## src/rtl/ram_ctrl_pkg.sv

```systemverilog
// Shared types and default widths for the DRAM-to-SRAM bridge.
package ram_ctrl_pkg;
  localparam int REFRESH_CNT_W   = 16;
  localparam int DEF_ADDR_BITS   = 9;
  localparam int DEF_NUM_BANKS   = 2;
  localparam int DEF_NUM_LANES   = 2;
  localparam int DEF_SYNC_STAGES = 2;

  typedef enum logic [2:0] {IDLE, ROW, ACCESS, REFRESH, REARM} state_e;
endpackage

```

## src/rtl/strobe_sync.sv

```systemverilog
// Multi-bit synchroniser with registered edge flags; lvl is delayed to line up with the flags.
module strobe_sync #(
  parameter int WIDTH  = 1,
  parameter int STAGES = 2
) (
  input  logic             clk,
  input  logic             reset,
  input  logic [WIDTH-1:0] din,
  output logic [WIDTH-1:0] lvl,
  output logic [WIDTH-1:0] fall,
  output logic [WIDTH-1:0] rise
);
  logic [STAGES-1:0][WIDTH-1:0] sync_q, sync_d;
  logic [WIDTH-1:0] lvl_q, lvl_d, fall_q, fall_d, rise_q, rise_d;

  always_comb begin
    sync_d = {sync_q[STAGES-2:0], din};
    lvl_d  = sync_q[STAGES-1];
    fall_d = lvl_q & ~sync_q[STAGES-1];
    rise_d = ~lvl_q & sync_q[STAGES-1];
  end

  // Strobes are active low, so idle/reset value is all ones.
  always_ff @(posedge clk) begin
    if (reset) begin
      sync_q <= '1;
      lvl_q  <= '1;
      fall_q <= '0;
      rise_q <= '0;
    end else begin
      sync_q <= sync_d;
      lvl_q  <= lvl_d;
      fall_q <= fall_d;
      rise_q <= rise_d;
    end
  end

  assign lvl  = lvl_q;
  assign fall = fall_q;
  assign rise = rise_q;
endmodule

```

## src/rtl/dram_sram_bridge.sv

```systemverilog
// Rebuilds a flat SRAM access from multiplexed RAS/CAS DRAM strobes; detects CBR refresh.
// Optional refresh counter: define REFRESH_COUNTER_EN.
module dram_sram_bridge
  import ram_ctrl_pkg::*;
#(
  parameter int ADDR_BITS   = DEF_ADDR_BITS,
  parameter int NUM_BANKS   = DEF_NUM_BANKS,
  parameter int NUM_LANES   = DEF_NUM_LANES,
  parameter int SYNC_STAGES = DEF_SYNC_STAGES
) (
  input  logic                     CLK,
  input  logic                     reset,
  input  logic [ADDR_BITS-1:0]     Ain,
  input  logic [NUM_BANKS-1:0]     RAS_n,
  input  logic [NUM_LANES-1:0]     CAS_n,
  input  logic                     WE_n,
  input  logic                     OE_n,
  output logic [2*ADDR_BITS-1:0]   Aout,
  output logic [NUM_BANKS-1:0]     bank_sel,
  output logic [NUM_LANES-1:0]     lane_en,
  output logic                     sram_ce_n,
  output logic                     sram_we_n,
  output logic                     sram_oe_n,
  output logic                     refresh,
  output logic [REFRESH_CNT_W-1:0] refresh_count
);
  logic [NUM_BANKS-1:0] ras_lvl, ras_fall, ras_rise;
  logic [NUM_LANES-1:0] cas_lvl, cas_fall, cas_rise;
  logic [1:0]           ctl_lvl, ctl_fall, ctl_rise;

  strobe_sync #(.WIDTH(NUM_BANKS), .STAGES(SYNC_STAGES)) u_ras_sync (
    .clk(CLK), .reset(reset), .din(RAS_n), .lvl(ras_lvl), .fall(ras_fall), .rise(ras_rise));
  strobe_sync #(.WIDTH(NUM_LANES), .STAGES(SYNC_STAGES)) u_cas_sync (
    .clk(CLK), .reset(reset), .din(CAS_n), .lvl(cas_lvl), .fall(cas_fall), .rise(cas_rise));
  strobe_sync #(.WIDTH(2), .STAGES(SYNC_STAGES)) u_ctl_sync (
    .clk(CLK), .reset(reset), .din({WE_n, OE_n}), .lvl(ctl_lvl), .fall(ctl_fall), .rise(ctl_rise));

  logic unused_edges;
  assign unused_edges = ^{ras_rise, cas_rise, ctl_fall, ctl_rise};

  // Address delay matches the strobe path including the edge-flag register.
  logic [SYNC_STAGES:0][ADDR_BITS-1:0] ain_q, ain_d;
  logic [ADDR_BITS-1:0] ain_al;
  always_comb ain_d = {ain_q[SYNC_STAGES-1:0], Ain};
  assign ain_al = ain_q[SYNC_STAGES];

  state_e               state_q, state_d;
  logic [ADDR_BITS-1:0] row_q, row_d, col_q, col_d;
  logic [NUM_BANKS-1:0] bank_q, bank_d, ref_bank_q, ref_bank_d, ras_first;
  logic [NUM_LANES-1:0] lane_q, lane_d;
  logic ce_n_q, ce_n_d, we_n_q, we_n_d, oe_n_q, oe_n_d, refresh_q, refresh_d;
  logic found;

  always_comb begin
    ras_first = '0;
    found     = 1'b0;
    for (int i = 0; i < NUM_BANKS; i++) begin
      if (!ras_lvl[i] && !found) begin
        ras_first[i] = 1'b1;
        found        = 1'b1;
      end
    end
  end

  always_comb begin
    state_d    = state_q;
    row_d      = row_q;
    col_d      = col_q;
    bank_d     = bank_q;
    ref_bank_d = ref_bank_q;
    lane_d     = lane_q;
    ce_n_d     = ce_n_q;
    we_n_d     = we_n_q;
    oe_n_d     = oe_n_q;
    refresh_d  = 1'b0;
    case (state_q)
      REARM: if (&ras_lvl && &cas_lvl) state_d = IDLE;
      IDLE: if (|ras_fall) begin
        if (&cas_lvl) begin
          row_d   = ain_al;
          bank_d  = ras_first;
          state_d = ROW;
        end else begin
          ref_bank_d = ras_first;
          refresh_d  = 1'b1;
          state_d    = REFRESH;
        end
      end
      ROW: if (|(bank_q & ras_lvl)) begin
        bank_d  = '0;
        lane_d  = '0;
        state_d = IDLE;
      end else if (|cas_fall) begin
        col_d   = ain_al;
        lane_d  = ~cas_lvl;
        we_n_d  = ctl_lvl[1];
        state_d = ACCESS;
      end
      ACCESS: if (|(bank_q & ras_lvl)) begin
        bank_d  = '0;
        lane_d  = '0;
        ce_n_d  = 1'b1;
        we_n_d  = 1'b1;
        oe_n_d  = 1'b1;
        state_d = IDLE;
      end else if (&cas_lvl) begin
        lane_d  = '0;
        ce_n_d  = 1'b1;
        we_n_d  = 1'b1;
        oe_n_d  = 1'b1;
        state_d = ROW;
      end else begin
        // Late-falling lanes simply join lane_en; the column stays put.
        ce_n_d = 1'b0;
        oe_n_d = ctl_lvl[0] | ~we_n_q;
        lane_d = ~cas_lvl;
      end
      REFRESH: if (!(|(ref_bank_q & ~ras_lvl)) && &cas_lvl) begin
        ref_bank_d = '0;
        state_d    = IDLE;
      end
      default: state_d = REARM;
    endcase
  end

  // Reset lands in REARM so a DRAM cycle already in flight is never half-captured.
  always_ff @(posedge CLK) begin
    if (reset) begin
      state_q    <= REARM;
      ain_q      <= '0;
      row_q      <= '0;
      col_q      <= '0;
      bank_q     <= '0;
      ref_bank_q <= '0;
      lane_q     <= '0;
      ce_n_q     <= 1'b1;
      we_n_q     <= 1'b1;
      oe_n_q     <= 1'b1;
      refresh_q  <= 1'b0;
    end else begin
      state_q    <= state_d;
      ain_q      <= ain_d;
      row_q      <= row_d;
      col_q      <= col_d;
      bank_q     <= bank_d;
      ref_bank_q <= ref_bank_d;
      lane_q     <= lane_d;
      ce_n_q     <= ce_n_d;
      we_n_q     <= we_n_d;
      oe_n_q     <= oe_n_d;
      refresh_q  <= refresh_d;
    end
  end

`ifdef REFRESH_COUNTER_EN
  logic [REFRESH_CNT_W-1:0] rcnt_q, rcnt_d;
  always_comb rcnt_d = rcnt_q + REFRESH_CNT_W'(refresh_d);
  always_ff @(posedge CLK) begin
    if (reset) rcnt_q <= '0;
    else       rcnt_q <= rcnt_d;
  end
  assign refresh_count = rcnt_q;
`else
  assign refresh_count = '0;
`endif

  assign Aout      = {row_q, col_q};
  assign bank_sel  = bank_q;
  assign lane_en   = lane_q;
  assign sram_ce_n = ce_n_q;
  assign sram_we_n = we_n_q;
  assign sram_oe_n = oe_n_q;
  assign refresh   = refresh_q;
endmodule
```

## config.mk

```make
export PLATFORM = ihp-sg13g2
export DESIGN_NAME = dram_sram_bridge
export DESIGN_NICKNAME = d
export VERILOG_FILES = /design/src/rtl/ram_ctrl_pkg.sv /design/src/rtl/strobe_sync.sv /design/src/rtl/dram_sram_bridge.sv
export SDC_FILE = /design/constraint.sdc
export NUM_CORES = 1
export LEC_CHECK = 0
export ABC_CLOCK_PERIOD_IN_PS = 1400
export BUFFER_PORTS_ARGS = -buffer_cell sg13g2_buf_2
export CAP_MARGIN = 20
export CORE_UTILIZATION = 40
export DETAILED_ROUTE_END_ITERATION = 16
export PLACE_DENSITY = 0.67
export SYNTH_ARGS = -nofsm -noshare
export SYNTH_HDL_FRONTEND = slang
export SYNTH_SLANG_ARGS = --single-unit
```

## constraint.sdc

```tcl
create_clock -name CLK -period 1.4 [get_ports CLK]
set_input_delay 0.21 -clock CLK [delete_from_list [all_inputs] [get_ports CLK]]
set_output_delay 0.21 -clock CLK [all_outputs]
set_load 0.03 [all_outputs]
```

==> qor.yml, run 1 <==
outcome: "finished, violations left"
violations: "max-fanout violations"
hold_viol: 0
finalPower_w: 0.00471
max_cap_violations: 0
holdCritPathClass: "primary input to flip-flop"
netlist-cell-type-count: 27
crit_chain: "a22oi_1, buf_1, a21o_1, a21oi_1, nand3_1, a21oi_1"
via_per_inst: 4.62
worstSetupPathType: "flip-flop to flip-flop"
p_leak_nw: 461
first_global_vias: 2250
clkSlewWorstSetupHoldPaths_ps: 30
cp.arrival_ps: 1440
die_h_um: 156
root_buffer: "buf_4"
drv_slew: 0
final_cells: 453
layout_setup_ws_ps: 161
r2r_setup_slack_ps: 160
setup_violations: 0
synthToLayoutAreaGrowth_pct: 25.5
drt_wl_total_mm: 8.17
tightest_slew_ps: 265
finalClockSkew_ps: 4.57
wl_per_cell_um: 18.0
fin_setup_tns_ps: 0
antenna_found_initial: 0
drtIter0Drc: 124
drv_fanout: 1
drive_gt1_share_pct: 14.1
initial_core_util_pct: 41.5
synth_seq_cells: 80
ant_nets: 0
max_freq_ghz: 0.807
cts_max_level: 4
cp_max_fo: 7
dr.pass1.iters: 4
crit_buf_inv: 1
nNetsFinal: 472
cp_slowest_cell: "dfrbpq_1"
clk_latency_ps: 330
coreArea_um2: 14200
grt_max_degree: 17
fin_util_pct: 52.0
min_period_ps: 1240
syn_inst: 303
dp_slack_ps: 175
numCtsBuffers: 17
cts_sinks: 80
cp_top_family: "compound AO/OA/AOI/OAI gates"
grt_usage_pct: 4.90
end_kind: "flip-flop"
critPathRequiredTime_ps: 1610
multiInputGateArea_um2: 1660
grt_pass1_wl_mm: 13.2
setup.worst_path.start_class: "flip-flop"
nFillCells: 797
taps: 0
ys_warn_count: 1
route.vias.total: 2093
io_buffer_count: 42
place_hpwl_mm: 6.32
remaining_drc_errors: 0
synth_area_um2: 5880
ir_drop_mv: 6.74
p_per_area_nw_per_um2: 639
grt_setup_unrepaired: "no"
timing.final.crit_share_pct: 88.5
yosysSeqAreaShare_pct: 66.7
rows: 31
gp_congestion: 0.543
die_w_um: 156
relSlewSlack_pct: 89.4
pin_count: 59
worst_path_most_repeated_cell: "a21oi_1"
grt_overflow_total: 0
clk_path_buf_depth: 2
crit_path_max_incr_delay_ps: 240
ff_latch_area_um2: 3920
tritoncts: "built"
die-area_um2: 24400
n_antenna_cell: 0
synth.avg_cell_area_um2: 19.4
dp.cells: 429
-- cell type report --
class	count	share of cell area [%]
Tie cell	96	9.45
Inverter	8	0.664
Timing Repair Buffer	69	8.93
Clock buffer	17	5.31
Multi-Input combinational cell	183	22.5
Sequential cell	80	53.1
-- worst paths after layout --
kind,from,end,depth (start not counted)
max,u_ras_sync.lvl[0]$_SDFF_PP1_,lane_en[0]$_SDFFE_PP0P_,6
min,Ain[5],ain_d[14]$_SDFF_PP0_,2
max reg2reg,u_ras_sync.lvl[0]$_SDFF_PP1_,lane_en[0]$_SDFFE_PP0P_,6
min reg2reg,ain_d[24]$_SDFF_PP0_,ain_al[6]$_SDFF_PP0_,1
-- kinds of logic (layout without fill, tap and decap cells) --
group / Yosys count / in the layout / synth area share (%)
simple gates: 146 / 146 / 21.6
flops: 80 / 80 / 66.7
buf+inv: 38 / 94 / 4.85
compound gates: 32 / 32 / 5.06
mux: 5 / 5 / 1.54
other cells: 2 / 96 / 0.247
-- where the power goes --
part | internal (W) | switching [W]
clock network | 0.000859 | 0.000536
logic | 0.0000826 | 0.000125
registers | 0.00309 | 0.0000179
total | 0.00403 | 0.000679
-- synthesized netlist by cell type --
cell,instances,share of area [%]
dfrbpq_1,80,67
nand2_1,44,5.4
nor2b_1,31,4.8
buf_1,28,3.5
a21oi_1,24,3.7
or2_1,20,3.1
nor2_1,14,1.7
nand2b_1,10,1.5
nand3_1,8,1.2
inv_1,7,0.65
mux2_1,5,1.5
o21ai_1,5,0.77
nand3b_1,4,0.86
nand4_1,4,0.74
and2_1,3,0.46
nor4_1,3,0.56
a22oi_1,2,0.37
nor3_1,2,0.31
a21o_1,1,0.22
and4_1,1,0.25
buf_2,1,0.15
buf_8,1,0.40
inv_4,1,0.19
nor3_2,1,0.28
nor4_2,1,0.37
tiehi,1,0.12
tielo,1,0.12
-- through the flow --
step / cell area, µm² / hold WS (ps)
global route: 7380 / 1.93
detailed placement: 6870 / 248
CTS: 7260 / 10.2
finish: 7380 / 29.9
global placement: 6870 / 249
floorplan: 6560 / 246
-- registers in the layout (all words and copies together) (netlist names), 3 cells and up --
signal and count:
ain_al 9, ain_d 18, col_q 9, row_q 9, state_q 3
-- cell usage in the layout (no fill, tap or decap), drive strengths merged, types with 3 or more instances in the layout --
cell type,instances
dfrbpq,80
tielo,16
mux2,5
tiehi,80
nand3b,4
or2,20
nand2,44
nand4,4
inv,8
o21ai,5
and2,3
nor3,3
nor2,14
nor2b,31
buf,79
nand3,8
dlygate4sd3,7
nor4,4
a21oi,24
nand2b,10
-- worst register-to-register path, stage by stage (launching register included) --
cell and delay, ps:
dfrbpq_1 240, a22oi_1 210, buf_1 180, a21o_1 130, a21oi_1 140, nand3_1 130, a21oi_1 90
-- metal layers --
layer | vias up | global-route usage (%) | wire (µm)
Metal3 | 26 | 7.89 | 3490
Metal4 | 0 | 0.131 | 161
Metal1 | 1228 | - | -
Metal2 | 839 | 12.0 | 4520
Metal5 | - | 0 | 0
-- timing repair --
action | 4_1_cts | 5_1_grt
hold endpoints to repair | 0 | 7
setup buffers | 0 | 0
resized for setup | 0 | 0
hold buffers | 0 | 7
(Power assumes the default switching activity.)
==> run 2: changes to the inputs <==
--- a/config.mk
+++ b/config.mk
@@ -5,7 +5,7 @@
 export SDC_FILE = /design/constraint.sdc
 export NUM_CORES = 1
 export LEC_CHECK = 0
-export ABC_CLOCK_PERIOD_IN_PS = 1400
+export ABC_CLOCK_PERIOD_IN_PS = 1200
 export BUFFER_PORTS_ARGS = -buffer_cell sg13g2_buf_2
 export CAP_MARGIN = 20
 export CORE_UTILIZATION = 40
==> constraint.sdc (replaced) <==
create_clock -name CLK -period 1.2 [get_ports CLK]
set_input_delay 0.18 -clock CLK [delete_from_list [all_inputs] [get_ports CLK]]
set_output_delay 0.18 -clock CLK [all_outputs]
set_load 0.03 [all_outputs]
==> run 2 against run 1 <==
The run still ends with max-fanout violations unresolved. Register-to-register slack lost 90 ps. First-iteration DRC count shrank 33%. Design area grew 2.6%. Count of clock-buffer cells in the layout is the same. Global-route usage grew 0.12 points. Non-clock buffer count grew 12. Sequential power grew 17%. Die area is the same. Worst hold slack gained 95 ps. Sequential cell count is the same. Critical path type unchanged.
==> qor.yml, run 2 (synthesis results as in run 1) <==
p_per_area_nw_per_um2: 732  # +14%
final_cells: 465  # +2.6%
setup_violations: 0  # unchanged
violations: "max-fanout violations"
antenna_found_initial: 0  # unchanged
ff_latch_area_um2: 3920  # unchanged
drt_wl_total_mm: 8.55  # +4.6%
max_cap_violations: 0  # unchanged
nFillCells: 786  # -1.4%
worstSetupPathType: "flip-flop to flip-flop"
via_per_inst: 4.66  # +0.86%
crit_buf_inv: 1  # unchanged
worst-r2r-cell-count: 6  # unchanged
rr_endpoint: "ref_bank_q[1]$_SDFFE_PP0P_"
multiInputGateArea_um2: 1660  # unchanged
holdCritStartpoint: "reset"
wl_metal2_mm: 4.85  # +7.2%
relSlewSlack_pct: 90.7  # +1.3 points
route.vias.total: 2167  # +3.5%
cp.arrival_ps: 1330  # -110 ps
n_antenna_cell: 0  # unchanged
grt_overflow_total: 0  # unchanged
end_kind: "flip-flop"
ant_nets: 0  # unchanged
drv_fanout: 1  # unchanged
first_global_vias: 2213  # -1.6%
holdCritPathClass: "primary input to flip-flop"
taps: 0  # unchanged
clk_latency_ps: 330  # about the same
die_w_um: 156  # unchanged
whs_ps: 125  # +95.1 ps
r2r_setup_slack_ps: 80  # -90 ps
intPower_w: 0.00472  # +17%
p_leak_nw: 455  # -1.4%
root_buffer: "buf_4"
cts_sinks: 80  # unchanged
r2r_start: "state_q[0]$_SDFFE_PP0P_"
crit_chain: "buf_2, and2_1, and4_1, o21ai_1, mux2_1, nor2b_1"
nNetsFinal: 484  # +2.5%
fin_setup_tns_ps: 0  # unchanged
outcome: "finished, violations left"
grt_max_degree: 17  # unchanged
initial_core_util_pct: 41.5  # unchanged
pin_count: 59  # unchanged
setup.worst_path.start_class: "flip-flop"
p_clk_share_pct: 29.8  # +0.2 points
layout_common_cells: "dfrbpq_1, tiehi, buf_2, nand2_1, nor2b_1"
hold_depth: 3  # +1
ir_drop_mv: 10.7  # +59%
fin_util_pct: 53.4  # +1.4 points
finalClockSkew_ps: 4.16  # -0.410 ps
clk_path_buf_depth: 2  # unchanged
tritoncts: "built"
wl_per_cell_um: 18.4  # +1.9%
power.share.switching_pct: 14.7  # +0.30 points
dr.pass1.iters: 4  # unchanged
numCtsBuffers: 17  # unchanged
seq_power_share_pct: 65.5  # -0.5 points
drive_gt1_share_pct: 15.5  # +1.4 points
cts_max_level: 4  # unchanged
coreArea_um2: 14200  # unchanged
cp_max_fo: 6  # -1
cp_top_family: "simple AND/OR/NAND/NOR gates"
grt_usage_pct: 5.02  # +0.12 points
largest_register_ff_count: 18  # unchanged
metal4_wirelength_um: 104  # -35%
timing.final.crit_share_pct: 93.7  # +5.3 points
io_buffer_count: 42  # unchanged
power_frac_comb_pct: 4.7  # +0.3 points
rows: 31  # unchanged
die-area_um2: 24400  # unchanged
net-switching-power_w: 0.000815  # +20%
synthToLayoutAreaGrowth_pct: 28.8
metal3WireLength_mm: 3.59  # +3.1%
drv_slew: 0  # unchanged
drtIter0Drc: 83  # -33%
dp.cells: 433  # +0.93%
cp_slowest_cell: "dfrbpq_1"
crit_path_max_incr_delay_ps: 230  # about the same
grt_setup_unrepaired: "no"
critPathRequiredTime_ps: 1410  # -200 ps
clkSlewWorstSetupHoldPaths_ps: 30  # about the same
min_period_ps: 1120  # -114 ps
max_freq_ghz: 0.889  # +10%
hold_path_end: "ain_al[8]$_SDFF_PP0_"
finalPower_w: 0.00554  # +18%
hold_viol: 0  # unchanged
gp_congestion: 0.540  # -0.42%
grt_pass1_wl_mm: 13.5  # +2.0%
place_hpwl_mm: 6.37  # +0.83%
die_h_um: 156  # unchanged
remaining_drc_errors: 0  # unchanged
tightest_slew_ps: 233  # -32.2 ps
run 2: worst max path at each step:
stage | startpoint | endpoint | slack (ps) | cells past startpoint
global route | u_ras_sync.lvl[1]$_SDFF_PP1_ | col_q[4]$_SDFFE_PP0P_ | 1 | 7
detailed placement | state_q[0]$_SDFFE_PP0P_ | ref_bank_q[1]$_SDFFE_PP0P_ | 70 | 6
global placement | state_q[0]$_SDFFE_PP0P_ | ref_bank_q[1]$_SDFFE_PP0P_ | 100 | 6
CTS | state_q[0]$_SDFFE_PP0P_ | ref_bank_q[1]$_SDFFE_PP0P_ | 50 | 6
floorplan | bank_sel[0]$_SDFFE_PP0P_ | col_q[0]$_SDFFE_PP0P_ | 100 | 6
finish | state_q[0]$_SDFFE_PP0P_ | ref_bank_q[1]$_SDFFE_PP0P_ | 80 | 6
run 2: power by group through the flow:
stage / Sequential [W] / Combinational (W) / Clock, W
2_1_floorplan: 0.00366 / 0.000183 / 0
6_report: 0.00363 / 0.000262 / 0.00165
3_3_place_gp: 0.00366 / 0.000223 / 0
5_1_grt: 0.00363 / 0.000290 / 0.00182
4_1_cts: 0.00363 / 0.000246 / 0.00170
3_5_place_dp: 0.00366 / 0.000223 / 0
run 2: cell type report:
cell class,count,area share [%]
flip-flops and latches,80,51.8
repair buffers,81,11.3
inverters,8,0.647
multi-input cells,183,21.9
tie cells,96,9.20
clock buffers,17,5.18
run 2: worst reg2reg max path: stages, from the launching register on:
cell and delay, ps:
dfrbpq_1 230, buf_2 130, and2_1 90, and4_1 160
o21ai_1 120, mux2_1 170, nor2b_1 90
run 2: per-stage QoR:
| stage | area, µm² | setup slack, ps |
|---|---|---|
| final | 7570 | 75.0 |
| after CTS | 7500 | 50.2 |
| after detailed placement | 6930 | 71.7 |
| after global placement | 6930 | 96.7 |
| after global routing | 7570 | 1.47 |
| after floorplan | 6560 | 101 |
run 2: repair_timing:
item,CTS,global route
setup buffers,0,0
resized for setup,0,2
setup endpoints to repair,0,2
hold endpoints to repair,11,4
hold buffers,11,4
run 2: routing by layer:
| layer | track usage, % | vias to the layer above | part of all wire (%) |
|---|---|---|---|
| Metal1 | - | 1256 | - |
| Metal2 | 13.0 | 887 | 57 |
| Metal3 | 7.70 | 24 | 42 |
| Metal4 | 0 | 0 | 1.2 |
| Metal5 | 0 | - | 0 |
==> run 3: changes to the inputs <==
--- a/config.mk
+++ b/config.mk
@@ -14,3 +14,4 @@
 export SYNTH_ARGS = -nofsm -noshare
 export SYNTH_HDL_FRONTEND = slang
 export SYNTH_SLANG_ARGS = --single-unit
+export TNS_END_PERCENT = 30
==> constraint.sdc (replaced) <==
create_clock -name CLK -period 1.2 [get_ports CLK]
set_input_delay 0.18 -clock CLK [delete_from_list [all_inputs] [get_ports CLK]]
set_output_delay 0.18 -clock CLK [all_outputs]
set_load 0.1 [all_outputs]
==> run 3 against run 2 <==
The flow still finishes with violations (max-fanout violations). Register-to-register slack better by 20 ps. Die area unchanged. Worst setup slack improved by 21 ps. Utilization rose by 0.76 points. Sequential share of layout area is 0.65 points lower. Critical path type unchanged. Largest cell class unchanged.
==> qor.yml, run 3 (synthesis results as in run 1) <==
outcome: "finished, violations left"
violations: "max-fanout violations"
holdCritPathClass: "primary input to flip-flop"
cp_top_family: "buffers and inverters"
nNetsFinal: 487  # +0.62%
max_cap_violations: 0  # unchanged
grt_overflow_total: 0  # unchanged
worstSetupPathType: "flip-flop to flip-flop"
critPathRequiredTime_ps: 1410  # about the same
crit_chain: "a22oi_1, buf_2, inv_4, nor4_2, buf_8, nand2_1, a21oi_1"
via_per_inst: 4.79  # +2.8%
drv_fanout: 1  # unchanged
ir_drop_mv: 8.78  # -18%
numCtsBuffers: 17  # unchanged
drt_wl_total_mm: 8.79  # +2.9%
wl_metal2_mm: 4.78  # -1.4%
place_hpwl_mm: 6.53  # +2.6%
cp_slowest_cell: "nor4_2"
layout_common_cells: "tiehi, dfrbpq_1, buf_2, nand2_1, buf_1"
remaining_drc_errors: 0  # unchanged
final_common_cell: "tiehi"
metal4_wirelength_um: 290  # +180%
final_area_um2: 7680  # +1.4%
grt_setup_unrepaired: "no"
route.vias.total: 2310  # +6.6%
max_freq_ghz: 0.906  # +1.9%
setup_violations: 0  # unchanged
min_period_ps: 1100  # -21.1 ps
grt_usage_pct: 5.27  # +0.25 points
hold_viol: 0  # unchanged
crit_buf_inv: 3  # +2
final_cells: 482  # +3.7%
cts_sinks: 80  # unchanged
p_clk_share_pct: 31.5  # +1.7 points
end_kind: "flip-flop"
drv_slew: 0  # unchanged
rr_endpoint: "col_q[3]$_SDFFE_PP0P_"
ant_nets: 0  # unchanged
first_global_vias: 2342  # +5.8%
clkSlewWorstSetupHoldPaths_ps: 30  # about the same
cp.arrival_ps: 1310  # -20 ps
cp_max_fo: 8  # +2
power_frac_comb_pct: 5.9  # +1.2 points
hold_path_end: "bank_sel[0]$_SDFFE_PP0P_"
intPower_w: 0.00486  # +2.8%
cts_max_level: 4  # unchanged
startpoint: "u_ras_sync.lvl[1]$_SDFF_PP1_"
grt_pass1_wl_mm: 14.2  # +5.5%
power.share.switching_pct: 16.2  # +1.5 points
metal3WireLength_mm: 3.72  # +3.6%
wl_per_cell_um: 18.2  # -0.77%
dp.cells: 434  # +0.23%
finalClockSkew_ps: 2.66  # -1.50 ps
worstSetupPathDepth: 7  # +1
clk_path_buf_depth: 2  # unchanged
root_buffer: "buf_4"
synthToLayoutAreaGrowth_pct: 30.6
io_buffer_count: 42  # unchanged
antenna_found_initial: 0  # unchanged
crit_path_max_incr_delay_ps: 230  # about the same
drtIter0Drc: 123  # +48%
net-switching-power_w: 0.000937  # +15%
rows: 31  # unchanged
gp_congestion: 0.524  # -3.0%
clk_latency_ps: 330  # about the same
taps: 0  # unchanged
holdCritStartpoint: "reset"
hold_depth: 3  # unchanged
nFillCells: 804  # +2.3%
p_leak_nw: 443  # -2.6%
setup.worst_path.start_class: "flip-flop"
drive_gt1_share_pct: 14.9  # -0.55 points
timing.final.crit_share_pct: 92.0  # -1.8 points
worst-r2r-cell-count: 7  # +1
seq_power_share_pct: 62.6  # -2.9 points
n_antenna_cell: 0  # unchanged
tightest_slew_ps: 284  # +51.2 ps
relSlewSlack_pct: 88.7  # -2.0 points
die_h_um: 156  # unchanged
r2r_start: "u_ras_sync.lvl[1]$_SDFF_PP1_"
grt_max_degree: 17  # unchanged
pin_count: 59  # unchanged
p_per_area_nw_per_um2: 755  # +3.1%
tritoncts: "built"
die-area_um2: 24400  # unchanged
initial_core_util_pct: 41.5  # unchanged
r2r_setup_slack_ps: 100  # +20 ps
coreArea_um2: 14200  # unchanged
die_w_um: 156  # unchanged
largest_register_ff_count: 18  # unchanged
post_dp_cell_area_um2: 6910  # -0.29%
dr.pass1.iters: 4  # unchanged
-- run 3: changes by cell type in the layout (fill, tap and decap cells not counted) --
cell and change:
buf_4 -1, dfrbpq_2 +3, a21oi_1 -1, buf_1 +21
buf_8 -1, buf_2 -2, a21oi_2 +1, dfrbpq_1 -3
-- run 3: per-stage QoR --
step | utilization, % | setup TNS, ps | hold slack [ps] | power [W] | setup slack, ps
global placement | 48.7 | 0 | 249 | 0.00396 | 57.0
finish | 54.2 | 0 | 131 | 0.00579 | 96.2
global route | 54.2 | 0 | 123 | 0.00598 | 14.0
CTS | 54.1 | 0 | 120 | 0.00583 | 80.2
detailed placement | 48.7 | -70.3 | 249 | 0.00396 | -41.3
floorplan | - | 0 | 246 | 0.00391 | 23.8
-- run 3: what timing repair did --
item | CTS | global route
endpoints found under the setup margin | 2 | 12
pin swaps | 1 | 2
hold buffers | 15 | 0
gates resized for setup | 1 | 4
setup buffers | 2 | 0
cloned | 0 | 0
hold endpoints to repair | 15 | 0
-- run 3: how the worst max path moves through the flow --
| stage | end | slack, ps |
|---|---|---|
| floorplan | col_q[0]$_SDFFE_PP0P_ | 20 |
| global placement | bank_sel[0]$_SDFFE_PP0P_ | 60 |
| detailed placement | bank_sel[1]$_SDFFE_PP0P_ | -40 |
| CTS | col_q[1]$_SDFFE_PP0P_ | 80 |
| global route | state_q[0]$_SDFFE_PP0P_ | 10 |
| finish | col_q[3]$_SDFFE_PP0P_ | 100 |
-- run 3: layer usage --
metal	track usage [%]	share of wire, %
Metal2	13.9	54
Metal3	7.68	42
Metal4	0.168	3.3
Metal5	0	0
-- run 3: worst register-to-register path, stage by stage (launching register included) --
cell	delay [ps]
dfrbpq_1	200
a22oi_1	110
buf_2	130
inv_4	30
nor4_2	230
buf_8	160
nand2_1	60
a21oi_1	70
-- run 3: cell type report --
class / count / area (µm²) / share of cell area (%)
flip-flops and latches: 80 / 3920 / 51.1
multi-input cells: 183 / 1670 / 21.7
repair buffers: 84 / 847 / 11.0
tie cells: 96 / 697 / 9.08
clock buffers: 31 / 494 / 6.43
inverters: 8 / 49.0 / 0.638
-- run 3: power groups by stage --
| stage | logic (W) | clock network [W] | registers, W |
|---|---|---|---|
| 6_report | 0.000342 | 0.00182 | 0.00363 |
| 5_1_grt | 0.000371 | 0.00198 | 0.00363 |
| 4_1_cts | 0.000333 | 0.00188 | 0.00362 |
| 3_5_place_dp | 0.000302 | 0 | 0.00366 |
| 3_3_place_gp | 0.000299 | 0 | 0.00366 |
| 2_1_floorplan | 0.000250 | 0 | 0.00366 |
